### src/rtl/sram_dp_be.sv
// Dual-port byte-lane-enabled SRAM with a pipelined read path and a
// self-timed zeroing sweep that runs after reset or on request.
module sram_dp_be #(
   parameter int DEPTH        = 16,
   parameter int DATA_WIDTH   = 32,
   parameter int LANE_W       = 8,
   parameter int READ_LATENCY = 1,
   parameter int RDW_NEW      = 0,
   localparam int ADDR_W      = (DEPTH <= 2) ? 1 : $clog2(DEPTH),
   localparam int NLANES      = DATA_WIDTH / LANE_W
) (
   input  logic                  clk,
   input  logic                  rst,
   input  logic                  clr_req,
   output logic                  clr_busy,
   input  logic                  wr_en,
   input  logic [ADDR_W-1:0]     wr_addr,
   input  logic [DATA_WIDTH-1:0] wr_data,
   input  logic [NLANES-1:0]     wr_be,
   input  logic                  rd_en,
   input  logic [ADDR_W-1:0]     rd_addr,
   output logic [DATA_WIDTH-1:0] rd_data,
   output logic                  rd_valid,
   output logic                  err_oob
);

   generate
      if (DATA_WIDTH % LANE_W != 0) begin : g_bad_lane
         $error("sram_dp_be: DATA_WIDTH must be a multiple of LANE_W");
      end
      if (READ_LATENCY < 1 || READ_LATENCY > 4) begin : g_bad_lat
         $error("sram_dp_be: READ_LATENCY must be in 1..4");
      end
      if (DEPTH < 2) begin : g_bad_depth
         $error("sram_dp_be: DEPTH must be at least 2");
      end
   endgenerate

   // One extra bit so DEPTH itself is representable when it is a power of two.
   localparam logic [ADDR_W:0]   DEPTH_C   = (ADDR_W+1)'(DEPTH);
   localparam logic [ADDR_W-1:0] LAST_ADDR = ADDR_W'(DEPTH - 1);

   typedef enum logic {IDLE = 1'b0, CLEAR = 1'b1} state_t;

   state_t                                   state_q;
   logic [ADDR_W-1:0]                        clr_addr_q;
   logic                                     clr_busy_q;
   logic [DATA_WIDTH-1:0]                    mem [DEPTH];
   logic [READ_LATENCY-1:0]                  vld_pipe_q, vld_pipe_d;
   logic [READ_LATENCY-1:0][DATA_WIDTH-1:0]  dat_pipe_q, dat_pipe_d;
   logic                                     err_oob_q, err_oob_d;

   logic                  idle, wr_inr, rd_inr, wr_go, rd_go;
   logic [DATA_WIDTH-1:0] rd_word;

   assign idle   = (state_q == IDLE);
   assign wr_inr = ({1'b0, wr_addr} < DEPTH_C);
   assign rd_inr = ({1'b0, rd_addr} < DEPTH_C);
   assign wr_go  = idle & wr_en & wr_inr;
   assign rd_go  = idle & rd_en;

   always_ff @(posedge clk or posedge rst) begin
      if (rst) begin
         state_q    <= CLEAR;
         clr_addr_q <= '0;
         clr_busy_q <= 1'b1;
      end else begin
         case (state_q)
            IDLE: begin
               if (clr_req) begin
                  state_q    <= CLEAR;
                  clr_addr_q <= '0;
                  clr_busy_q <= 1'b1;
               end
            end
            CLEAR: begin
               if (clr_addr_q == LAST_ADDR) begin
                  state_q    <= IDLE;
                  clr_addr_q <= '0;
                  clr_busy_q <= 1'b0;
               end else begin
                  clr_addr_q <= clr_addr_q + ADDR_W'(1);
               end
            end
            default: begin
               state_q    <= CLEAR;
               clr_addr_q <= '0;
               clr_busy_q <= 1'b1;
            end
         endcase
      end
   end

   // Array has no reset so it maps onto RAM; the sweep owns the write port while busy.
   always_ff @(posedge clk) begin
      if (state_q == CLEAR) begin
         mem[clr_addr_q] <= '0;
      end else if (wr_go) begin
         for (int l = 0; l < NLANES; l++) begin
            if (wr_be[l]) mem[wr_addr][l*LANE_W +: LANE_W] <= wr_data[l*LANE_W +: LANE_W];
         end
      end
   end

   always_comb begin
      rd_word = '0;
      if (rd_inr) begin
         rd_word = mem[rd_addr];
         if (RDW_NEW != 0 && wr_go && wr_addr == rd_addr) begin
            for (int l = 0; l < NLANES; l++) begin
               if (wr_be[l]) rd_word[l*LANE_W +: LANE_W] = wr_data[l*LANE_W +: LANE_W];
            end
         end
      end
   end

   // Each stage only loads on a valid, so the last stage holds rd_data between reads.
   always_comb begin
      vld_pipe_d    = '0;
      dat_pipe_d    = dat_pipe_q;
      vld_pipe_d[0] = rd_go;
      if (rd_go) dat_pipe_d[0] = rd_word;
      for (int k = 1; k < READ_LATENCY; k++) begin
         vld_pipe_d[k] = vld_pipe_q[k-1];
         if (vld_pipe_q[k-1]) dat_pipe_d[k] = dat_pipe_q[k-1];
      end
      err_oob_d = idle & ((wr_en & ~wr_inr) | (rd_en & ~rd_inr));
   end

   always_ff @(posedge clk or posedge rst) begin
      if (rst) begin
         vld_pipe_q <= '0;
         dat_pipe_q <= '0;
         err_oob_q  <= 1'b0;
      end else begin
         vld_pipe_q <= vld_pipe_d;
         dat_pipe_q <= dat_pipe_d;
         err_oob_q  <= err_oob_d;
      end
   end

   assign clr_busy = clr_busy_q;
   assign rd_valid = vld_pipe_q[READ_LATENCY-1];
   assign rd_data  = dat_pipe_q[READ_LATENCY-1];
   assign err_oob  = err_oob_q;

endmodule

### config.mk
export PLATFORM = ihp-sg13g2
export DESIGN_NAME = sram_dp_be
export DESIGN_NICKNAME = d
export VERILOG_FILES = /design/src/rtl/sram_dp_be.sv
export SDC_FILE = /design/constraint.sdc
export NUM_CORES = 1
export LEC_CHECK = 0
export BUFFER_PORTS_ARGS = -buffer_cell sg13g2_buf_2
export CAP_MARGIN = 0
export CORE_MARGIN = 22
export CORE_UTILIZATION = 59
export DETAILED_ROUTE_END_ITERATION = 7
export PLACE_DENSITY_LB_ADDON = 0.1
export SYNTH_ARGS = -nofsm -noshare
export SYNTH_HDL_FRONTEND = slang
export SYNTH_SLANG_ARGS = --single-unit
### constraint.sdc
create_clock -name clk -period 1.7 [get_ports clk]
set_input_delay 0.255 -clock clk [delete_from_list [all_inputs] [get_ports clk]]
set_output_delay 0.255 -clock clk [all_outputs]
set_load 0.05 [all_outputs]
# Word level (Yosys, flattened, before mapping)
# Memories as Yosys holds them, arrays and structs flattened. A register that Yosys moved wholly into a read port is not among the register bits.
# Cells that the tools add are included.
[word_totals]
ram_bits = 512
reg_bits = 7
input_bits = 49
n_memories = 1
output_inout_bits = 35
[memory_table]
columns = ["memory", "depth", "word_bits", "read_ports", "rd_ports_with_merged_regs", "wr", "line_no", "rtl"]
rows = [
  ["mem", 16, 32, 1, 1, 1, "48", "logic [DATA_WIDTH-1:0] mem [DEPTH];"],
]
[classes]
eq_ne = 3
n_mux = 30
n_bitwise = 3
n_addsub = 1
reduce_logical = 2
[op_table]
columns = ["op", "count"]
rows = [
  ["two-way mux 32 bit", 1],
  ["OR reduction 32 bit", 1],
  ["two-way mux 1 bit", 22],
  ["two-way mux 4 bit", 4],
  ["one-hot mux 4 bit (2 select lines)", 1],
  ["adder 4 x 1 -> 4 bit (second input constant)", 1],
  ["equality test 4 bit (second input constant)", 1],
  ["one-hot mux 1 bit (2 select lines)", 2],
  ["bitwise AND 1 bit", 2],
  ["inequality test 2 x 1 -> 1 bit (second input constant)", 1],
  ["inequality test 2 bit (second input constant)", 1],
  ["AND reduction 2 bit", 1],
  ["inverter 1 bit", 1],
]

# Longest topological paths before layout
# Gate-level depths: netlist (run 1).
[depth]
word_depth = 7
ltp_mapped = 10

# Worst setup path before layout (run 1)
# No wires, ideal clock.
[synth_timing]
kind = "input -> register"
from = "input port wr_en"
to = "memory mem[3][23]"
arrival_ps = 1147
n_path_buf = 4
path_slack_ps = 431
required_ps = 1578
path_stages = 9
setup_time_ps = 122
path_cell_list = "buf_8 > inv_1 > nor3_2 > buf_8 > buf_16 > mux2_2 > nor2_2 > buf_8 > mux2_1"
[synth_via]
elab_chain_len = 6
[synth_lines]
columns = ["item", "line_no", "rtl"]
rows = [
  ["start, declared", "16", "input logic wr_en,"],
  ["bitwise AND 1 bit *", "59", "assign wr_go = idle & wr_en & wr_inr;"],
  ["two-way mux 1 bit", "98", "end else if (wr_go) begin"],
  ["two-way mux 1 bit", "96", "if (state_q == CLEAR) begin"],
  ["two-way mux 1 bit (implied by the code)", "100", "if (wr_be[l]) mem[wr_addr][l*LANE_W +: LANE_W] <= wr_data[l*LANE_W +: LANE_W];"],
  ["OR reduction 32 bit (no line)", "--", ""],
  ["two-way mux 32 bit (no line) or two-way mux 4 bit (tied branches)", "--", ""],
  ["end, declared", "48", ""],
]
# Every way passes the cells marked *; elsewhere a longest branch is shown, timed or not.

# Final worst setup path (run 1)
[layout_timing]
from = "register state_q"
to = "memory mem[11][0]"
[layout_via]
elab_chain_len = 7
[layout_lines]
columns = ["item", "line_no", "rtl"]
rows = [
  ["start, declared", "45", "state_t state_q;"],
  ["start signal, assigned", "64", "state_q <= CLEAR;"],
  ["start signal, assigned", "71", "state_q <= CLEAR;"],
  ["start signal, assigned", "78", "state_q <= IDLE;"],
  ["inverter 1 bit", "--", ""],
  ["bitwise AND 1 bit", "59", ""],
  ["two-way mux 1 bit", "98", ""],
  ["two-way mux 1 bit", "96", ""],
  ["two-way mux 1 bit (implied by the code)", "100", ""],
  ["OR reduction 32 bit (no line)", "--", ""],
  ["two-way mux 32 bit (no line) or two-way mux 4 bit (tied branches)", "--", ""],
]
# Parallel ways exist; a longest one is shown, timed or not.

==> run_results.csv, run 1 <==
group,metric,value,unit
timing,rsz0062_at_grt,"false",
final_layout,n_fill_cell,3575,
yosys,synth_commonest_cells,"596 x mux2_1, 551 x dfrbpq_1, 168 x o21ai_1, 127 x nand2b_1, 110 x buf_8",
timing,slew_viol_final,0,
yosys,avgSynthCellArea,23.83,sq um
clocking,cts_buffer_depth,3,
pwr,p_comb_frac,0.183,
die,core_area,83430,sq um
place,place.gp.congestion,0.4784,
clocking,cts_setup_buffers,0,
route,first_pass_iters,5,
final_layout,nets,2874,
route,detail_route.iter0.violations,797,
yosys,syn_inst,2094,
global_route,antenna_found_initial,0,
setup_path,cp-start-kind,"flip-flop",
global_route,grt_overflow_total,0,
place,dp_hpwl,68.41,mm
timing,drv_fanout,1,
clocking,clk_pin_slew,0.02,ns
timing,fin_skew,0.009016,ns
pwr,p_int,33.50,mW
die,placementRows,76,
yosys,synth.area.top_cells,"dfrbpq_1 54%, mux2_1 22%, buf_8 5.2%",
global_route,grt_max_degree,17,
die,ios,84,
timing,maxSlewHeadroom,0.8562,
timing,holdWs,0.1096,ns
timing,tightest_slew,0.3607,ns
route,vias,17071,
yosys,yosys_warnings,1,
final_layout,finish.utilization,0.6909,
global_route,grt_pass1_vias,18376,
setup_path,cp.required,1.90,ns
route,routed_wirelength,95.16,mm
die,die_y,334.8,um
clocking,cts.sinks,551,
die,tapCellCount,0,
die,start_util,0.5981,
yosys,synth.most_common_cell,"mux2_1",
route,wl_per_cell,33.57,um
route,via_per_inst,6.022,
yosys,synth_top_area_frac,0.5410,
clocking,cts_tree,"built",
place,io_buffers,82,
clocking,cts_buffers,86,
pwr,switching_power,8.631,mW
yosys,synth_ff_type,"dfrbpq_1",
global_route,grt_usage,0.1101,
yosys,seq_area_frac_synth,0.5410,
timing,hold_viol,0,
timing,worst_slack,0.1033,ns
setup_path,end_kind,"flip-flop",
final_layout,drive_above_1_share,0.1436,
pwr,ir_worst_vdd,16.62,mV
timing,fin_crit_sh,0.9392,
run_status,outcome,"complete, but fails checks",
yosys,synth.distinct_cells,40,
place,post-place-ws,-0.02108,ns
clocking,root_buffer,"buf_16",
setup_path,crit_fanout,8,
pwr,p_seq_frac,0.526,
flow_run,maxCapViolCount,0,
global_route,grt_pass1_wl,141.5,mm
yosys,syn_area,49890,sq um
timing,setup_viol,0,
run_status,violations,"max-fanout violations",
die,die_area,112100,sq um
clocking,cts_resized,0,
final_layout,syn_to_final_growth,15.53,%
pwr,p_total,42.13,mW
clocking,clk_latency,0.33,ns
pwr,p_leak,2046,nW
route,ant_nets,0,
timing,layout_min_cycle_time,1.597,ns
pwr,p_clk_frac,0.291,
clocking,hold_buffers,0,
clocking,cts.htree.levels,4,
setup_path,crit_type,"reg -> reg",
pwr,power.density,730.9,nW/um^2
die,die_width,334.8,um
yosys,yosys.area.top_type,"dfrbpq_1",
final_layout,antennaDiodeCount,0,
setup_path,crit_arrival,1.80,ns
yosys,ys_ff_latch,551,
pwr,sw_frac_of_total,0.2049,
timing,fmax,0.6263,GHz
route,drc_errors,0,
worst_hold_path,hold_path_class,"in -> reg",
[critical path, stage by stage (launching register included)]
cell,delay [ns]
dfrbpq_1,0.24
inv_8,0.05
nor3_2,0.13
buf_1,0.18
buf_8,0.12
buf_1,0.23
and2_1,0.17
buf_1,0.19
mux2_1,0.15
[logic make-up after synthesis]
group / count (synthesis) / share of synthesized area
and+or+nand+nor: 346 / 0.06441
DFF: 551 / 0.5410
AOI/OAI and AO/OA: 298 / 0.05949
muxes: 644 / 0.2476
xor gates and xnor gates: 1 / 0.0002909
buffers and inverters: 252 / 0.08692
other: 2 / 0.0002909
[placed cells by master (no fill, tap or decap), types with 28 or more instances in the layout]
| cell | Yosys | layout |
|---|---|---|
| a21oi_1 | 41 | 41 |
| a221oi_1 | 28 | 28 |
| a22oi_1 | 59 | 59 |
| and2_1 | 35 | 35 |
| buf_1 | 6 | 153 |
| buf_16 | 6 | 97 |
| buf_2 | 60 | 136 |
| buf_4 | 53 | 36 |
| buf_8 | 110 | 42 |
| dfrbpq_1 | 551 | 551 |
| mux2_1 | 596 | 596 |
| mux4_1 | 32 | 32 |
| nand2_1 | 30 | 30 |
| nand2b_1 | 127 | 127 |
| nor2_1 | 38 | 38 |
| nor2_2 | 60 | 60 |
| o21ai_1 | 168 | 168 |
| tiehi | 1 | 512 |
[path summary, 6_finish.rpt]
kind	start	to	slack, ns	depth (start not counted)
min in group asynchronous	rst	rd_valid	0.38	2
worst min register to register	rd_data[5]	rd_data[5]	0.31	2
worst max-delay path	state_q	mem[11][0]	0.10	8
worst min-delay path	clr_req	clr_busy	0.11	2
worst max register to register	state_q	mem[11][0]	0.10	8
max in group asynchronous	rst	rd_data[20]	0.94	4
[layout make-up]
cell class	count	area (sq um)	share of cell area
Clock buffer	97	4400	0.07633
Multi-Input combinational cell	1289	18550	0.3218
Inverter	17	112.5	0.001952
Sequential cell	551	26990	0.4683
Clock inverter	1	5.443	0.00009443
Timing Repair Buffer	367	3857	0.06692
Tie cell	513	3723	0.06459
[routing by layer]
layer | track usage | vias up | routed length (um)
Metal5 | 0 | - | 0
Metal3 | 0.1805 | 350 | 42940
Metal1 | - | 8801 | -
Metal2 | 0.2658 | 7920 | 49580
Metal4 | 0.002769 | 0 | 2643
[stage by stage]
step | cell area, sq um | cells | setup TNS [ns]
after floorplan | 53600 | 2605 | 0
after global placement | 53240 | 2737 | 0
after detailed placement | 53240 | 2737 | -0.1942
after CTS | 57640 | 2835 | 0
after global routing | 57640 | 2835 | 0
final | 57640 | 2835 | 0
[power by group through the flow]
| stage | registers [mW] | logic [mW] | clock network, mW |
|---|---|---|---|
| floorplan | 22.4 | 6.15 | 0 |
| global placement | 22.2 | 7.57 | 0 |
| detailed placement | 22.3 | 7.69 | 0 |
| CTS | 22.2 | 7.74 | 12.3 |
| global route | 22.3 | 8.24 | 12.8 |
| finish | 22.2 | 7.73 | 12.3 |
[flip-flops by register name, summed over array words and instances (netlist names)]
register and flops:
clr_addr_q 4, clr_busy 1, mem 512, rd_data 32, rd_valid 1, state_q 1
No activity file was read; power rests on OpenSTA's default activity.
==> run 2, diff against run 1 <==
==> constraint.sdc (replaced) <==
create_clock -name clk -period 1.7 [get_ports clk]
set_input_delay 0.34 -clock clk [delete_from_list [all_inputs] [get_ports clk]]
set_output_delay 0.34 -clock clk [all_outputs]
set_load 0.05 [all_outputs]
==> run 2 against run 1 <==
  * Cell count up 0.39%
  * Critical endpoint is now mem[3][7]
  * Critical path type unchanged
  * Clock skew down 0.0039 ns
  * First-iteration DRC count up 0.88%
  * The run still ends with max-fanout violations unresolved
  * Sequential share of layout area down 0.68 points
  * Largest cell class unchanged
==> run_results.csv, run 2 (same netlist as run 1, synthesis figures left out) <==
group,metric,value,unit
run_status,outcome,"complete, but fails checks",
run_status,violations,"max-fanout violations",
pwr,p_int,33.80,mW
die,placementRows,76,
die,core_area,83430,sq um
place,dp_hpwl,69.82,mm
clocking,root_buffer,"buf_16",
setup_path,cpMostUsedCell,"buf_1",
setup_path,crit_type,"reg -> reg",
setup_path,cp.required,1.90,ns
final_layout,fin_area,58490,sq um
global_route,grt_pass1_wl,143.5,mm
final_layout,largest_register_ffs,512,
global_route,grt_usage,0.1113,
route,first_pass_iters,5,
route,via_per_inst,6.055,
setup_path,cp-start-kind,"flip-flop",
die,start_util,0.5981,
timing,fmax,0.6396,GHz
timing,rsz0062_at_grt,"false",
global_route,antenna_found_initial,0,
timing,slew_viol_final,0,
final_layout,drive_above_1_share,0.1518,
pwr,sw_frac_of_total,0.2048,
timing,tightest_slew,0.3402,ns
route,vias,17233,
final_layout,final_common_cell,"mux2_1",
timing,hold_viol,0,
route,routed_wirelength,96.29,mm
setup_path,crit_arrival,1.77,ns
global_route,grt_pass1_vias,18658,
pwr,p_leak,2023,nW
route,dr_wl_metal3,43.88,mm
clocking,cts_tree,"built",
timing,setup_tns,0,ns
clocking,cts.sinks,551,
timing,maxSlewHeadroom,0.8643,
global_route,grt_overflow_total,0,
final_layout,n_fill_cell,3523,
route,wl_metal4,2.271,mm
final_layout,regMostFlops,"mem",
die,die_y,334.8,um
pwr,p_total,42.51,mW
place,io_buffers,82,
pwr,p_clk_frac,0.288,
final_layout,syn_to_final_growth,17.22,%
route,detail_route.iter0.violations,804,
pwr,p_comb_frac,0.190,
global_route,grt_max_degree,17,
clocking,clk_pin_slew,0.02,ns
route,wl_per_cell,33.83,um
setup_path,cp_slowest_cell,"buf_1",
clocking,clk_latency,0.32,ns
pwr,power.density,726.9,nW/um^2
die,ios,84,
setup_path,end_kind,"flip-flop",
clocking,cts_buffer_depth,3,
setup_path,crit_fanout,8,
timing,fin_skew,0.005118,ns
timing,fin_crit_sh,0.9198,
final_layout,multi_input_area,18550,sq um
timing,layout_min_cycle_time,1.564,ns
route,wl_metal2,50.13,mm
final_layout,antennaDiodeCount,0,
route,drc_errors,0,
clocking,cts_buffers,86,
clocking,cts.htree.levels,4,
setup_path,max_stage_delay,0.26,ns
die,die_area,112100,sq um
setup_path,cpLargestDelayFamily,"buffers and inverters",
final_layout,nets,2885,
flow_run,maxCapViolCount,0,
die,die_width,334.8,um
worst_hold_path,hold_path_class,"in -> reg",
place,placed_cell_area,54080,sq um
timing,drv_fanout,1,
pwr,ir_worst_vdd,15.59,mV
place,place.gp.congestion,0.4779,
setup_path,cp_cell_sequence,"inv_8, nor3_2, buf_2, buf_1, and2_1, buf_1, mux2_1",
setup_path,critPathBufInv,4,
pwr,switching_power,8.708,mW
final_layout,regArea,26990,sq um
timing,setup_viol,0,
die,tapCellCount,0,
pwr,p_seq_frac,0.521,
route,ant_nets,0,
final_layout,final_cell_mix,"596 x mux2_1, 551 x dfrbpq_1, 512 x tiehi",
==> run 2: changes by cell type in the layout (fill, tap and decap cells not counted) <==
cell    change
buf_2       -8
buf_8      +56
buf_16      +1
buf_1      -14
buf_4      -24
==> run 2: timing repair <==
action / CTS / global route
setup endpoints to repair: 0 / 1
hold buffers: 0 / 0
resized for setup: 0 / 1
setup buffers: 0 / 0
==> run 2: stage by stage <==
step	cells	utilization	worst slack, ns	hold slack, ns
floorplan	2605	-	0.3459	0.2967
global placement	2748	0.6482	-0.001952	0.2931
detailed placement	2748	0.6482	-0.03550	0.2972
CTS	2846	0.7010	0.1331	0.1459
global route	2846	0.7010	0.01544	0.1560
finish	2846	0.7010	0.1364	0.1928
==> run 2: power groups by stage <==
stage	logic, mW	clock network (mW)	registers (mW)
2_1_floorplan	6.15	0	22.4
3_3_place_gp	7.91	0	22.2
3_5_place_dp	8.05	0	22.3
4_1_cts	8.10	12.3	22.2
5_1_grt	8.60	12.8	22.3
6_report	8.10	12.3	22.2
==> run 2: final timing paths <==
kind / endpoint / slack, ns / depth (start not counted) / from
worst max-delay path: mem[3][7] / 0.14 / 7 / state_q
worst min-delay path: clr_busy / 0.19 / 2 / clr_req
worst max register to register: mem[3][7] / 0.14 / 7 / state_q
worst min register to register: rd_data[0] / 0.30 / 2 / rd_data[0]
max in group asynchronous: clr_addr_q[2] / 0.91 / 4 / rst
min in group asynchronous: rd_valid / 0.45 / 2 / rst
==> run 2: area by class of cell <==
cell class,instances,area share
sequential,551,0.4615
clock buffer,97,0.07523
tie,513,0.06366
inverter,17,0.001923
clock inverter,1,0.00009307
timing repair buffer,378,0.08038
multi-input combinational,1289,0.3172
==> run 2: routing by layer <==
layer,vias up,share of wire,track usage
Metal2,8108,0.52,0.2663
Metal1,8825,-,-
Metal5,-,0.00012,0
Metal3,298,0.46,0.1851
Metal4,2,0.024,0.001707
==> run 3, diff against run 2 <==
Settings changed: RECOVER_POWER set to 100, SLEW_MARGIN set to 15.
==> run 3 against run 2 <==
  * The run still ends with max-fanout violations unresolved
  * First-iteration DRC count decreased by 2.7%
  * Count of clock-buffer cells in the layout unchanged
  * Sequential power about the same
  * Cell count unchanged
  * Total power decreased by 1.1%
  * Sequential cell count unchanged
  * Wire length about the same
  * Register-to-register slack got worse by 0.03 ns
  * Worst setup slack got worse by 0.034 ns
  * Worst hold slack improved by 0.0054 ns
  * Largest cell class unchanged
==> run_results.csv, run 3 (same netlist as run 1, synthesis figures left out) <==
group,metric,value,unit
clocking,hold_buffers,0,
timing,drv_fanout,1,
clocking,clk_latency,0.32,ns
timing,rsz0062_at_grt,"false",
global_route,antenna_found_initial,0,
die,placementRows,76,
timing,fin_skew,0.005690,ns
final_layout,nets,2885,
pwr,p_int,33.42,mW
route,wl_per_cell,33.85,um
final_layout,antennaDiodeCount,0,
setup_path,cp-start-kind,"flip-flop",
setup_path,crit_fanout,8,
timing,maxSlewHeadroom,0.8513,
pwr,ir_worst_vdd,19.16,mV
route,ant_nets,0,
global_route,grt_pass1_wl,143.5,mm
worst_hold_path,hp-start,"clr_req",
final_layout,finish.utilization,0.6922,
timing,holdWs,0.1982,ns
final_layout,final_cell_mix,"612 x mux2_1, 551 x dfrbpq_1, 512 x tiehi",
setup_path,crit_type,"reg -> reg",
die,die_area,112100,sq um
worst_hold_path,hold_depth,2,
setup_path,end_kind,"flip-flop",
final_layout,largest_register_ffs,512,
place,io_buffers,82,
clocking,clk_pin_slew,0.02,ns
setup_path,ff2ff_setup_slack,0.10,ns
final_layout,drive_above_1_share,0.1167,
timing,fmax,0.6259,GHz
run_status,outcome,"complete, but fails checks",
pwr,p_seq_frac,0.527,
die,start_util,0.5981,
timing,setup_viol,0,
pwr,switching_power,8.617,mW
route,drc_errors,0,
final_layout,syn_to_final_growth,15.75,%
die,tapCellCount,0,
global_route,grt_max_degree,17,
route,vias,17263,
route,first_pass_iters,5,
final_layout,regMostFlops,"mem",
clocking,cts_tree,"built",
pwr,p_clk_frac,0.291,
timing,fin_crit_sh,0.9398,
setup_path,crit_arrival,1.80,ns
pwr,p_comb_frac,0.181,
final_layout,final_common_cell,"mux2_1",
flow_run,maxCapViolCount,0,
final_layout,regArea,26990,sq um
global_route,grt_overflow_total,0,
worst_hold_path,hold_path_class,"in -> reg",
pwr,sw_frac_of_total,0.2050,
die,core_area,83430,sq um
place,placed_cell_area,54080,sq um
clocking,cts_buffers,86,
setup_path,ff2ff_path_depth,7,
pwr,p_leak,2034,nW
die,die_width,334.8,um
setup_path,r2r_start,"state_q",
route,detail_route.iter0.violations,782,
clocking,root_buffer,"buf_16",
clocking,cts_resized,0,
clocking,cts.sinks,551,
timing,hold_viol,0,
timing,slew_viol_final,0,
global_route,grt_usage,0.1113,
timing,tightest_slew,0.3728,ns
die,ios,84,
setup_path,startpoint,"state_q",
clocking,cts_setup_buffers,0,
route,routed_wirelength,96.33,mm
global_route,grt_pass1_vias,18658,
die,die_y,334.8,um
pwr,power.density,727.9,nW/um^2
clocking,cts_buffer_depth,3,
setup_path,cp.required,1.90,ns
final_layout,multi_input_area,18400,sq um
final_layout,fin_area,57750,sq um
place,place.gp.congestion,0.4779,
timing,layout_min_cycle_time,1.598,ns
final_layout,n_fill_cell,3621,
clocking,cts.htree.levels,4,
run_status,violations,"max-fanout violations",
route,via_per_inst,6.066,
place,dp_hpwl,69.82,mm
run 3: worst max-delay path: stages, from the launching register on:
cell and delay, ns:
dfrbpq_1 0.24, inv_8 0.06, nor3_2 0.18, buf_2 0.20
mux2_1 0.27, nor2_1 0.09, buf_2 0.23, mux2_1 0.21
run 3: area by class of cell:
| cell class | count | share of cell area |
|---|---|---|
| sequential | 551 | 0.4674 |
| multi-input combinational | 1289 | 0.3187 |
| clock buffer | 97 | 0.07619 |
| timing repair buffer | 378 | 0.07122 |
| tie | 513 | 0.06447 |
| inverter | 17 | 0.001948 |
| clock inverter | 1 | 0.00009425 |
run 3: metrics by stage:
step | worst slack [ns] | setup TNS [ns] | instances | total power [mW]
detailed placement | -0.03550 | -1.799 | 2748 | 30.36
global placement | -0.001952 | -0.002228 | 2748 | 30.13
floorplan | 0.3459 | 0 | 2605 | 28.58
CTS | 0.1331 | 0 | 2846 | 42.57
global route | 0.01519 | 0 | 2846 | 43.24
finish | 0.1023 | 0 | 2846 | 42.04
run 3: final timing paths:
check / end
max in group asynchronous: rd_data[0]
worst max-delay path: mem[1][10]
worst min register to register: rd_data[0]
min in group asynchronous: rd_valid
worst max register to register: mem[1][10]
worst min-delay path: clr_busy
run 3: power groups by stage:
stage / sequential [mW] / clock, mW / combinational, mW
detailed placement: 22.3 / 0 / 8.05
CTS: 22.2 / 12.3 / 8.10
floorplan: 22.4 / 0 / 6.15
finish: 22.2 / 12.3 / 7.63
global route: 22.3 / 12.8 / 8.15
global placement: 22.2 / 0 / 7.91
run 3: per-layer routing:
layer / global-route usage / share of wire / wire (um)
Metal5: 0 / 0.000010 / 1
Metal4: 0.001707 / 0.022 / 2073
Metal3: 0.1851 / 0.46 / 43950
Metal2: 0.2663 / 0.52 / 50300
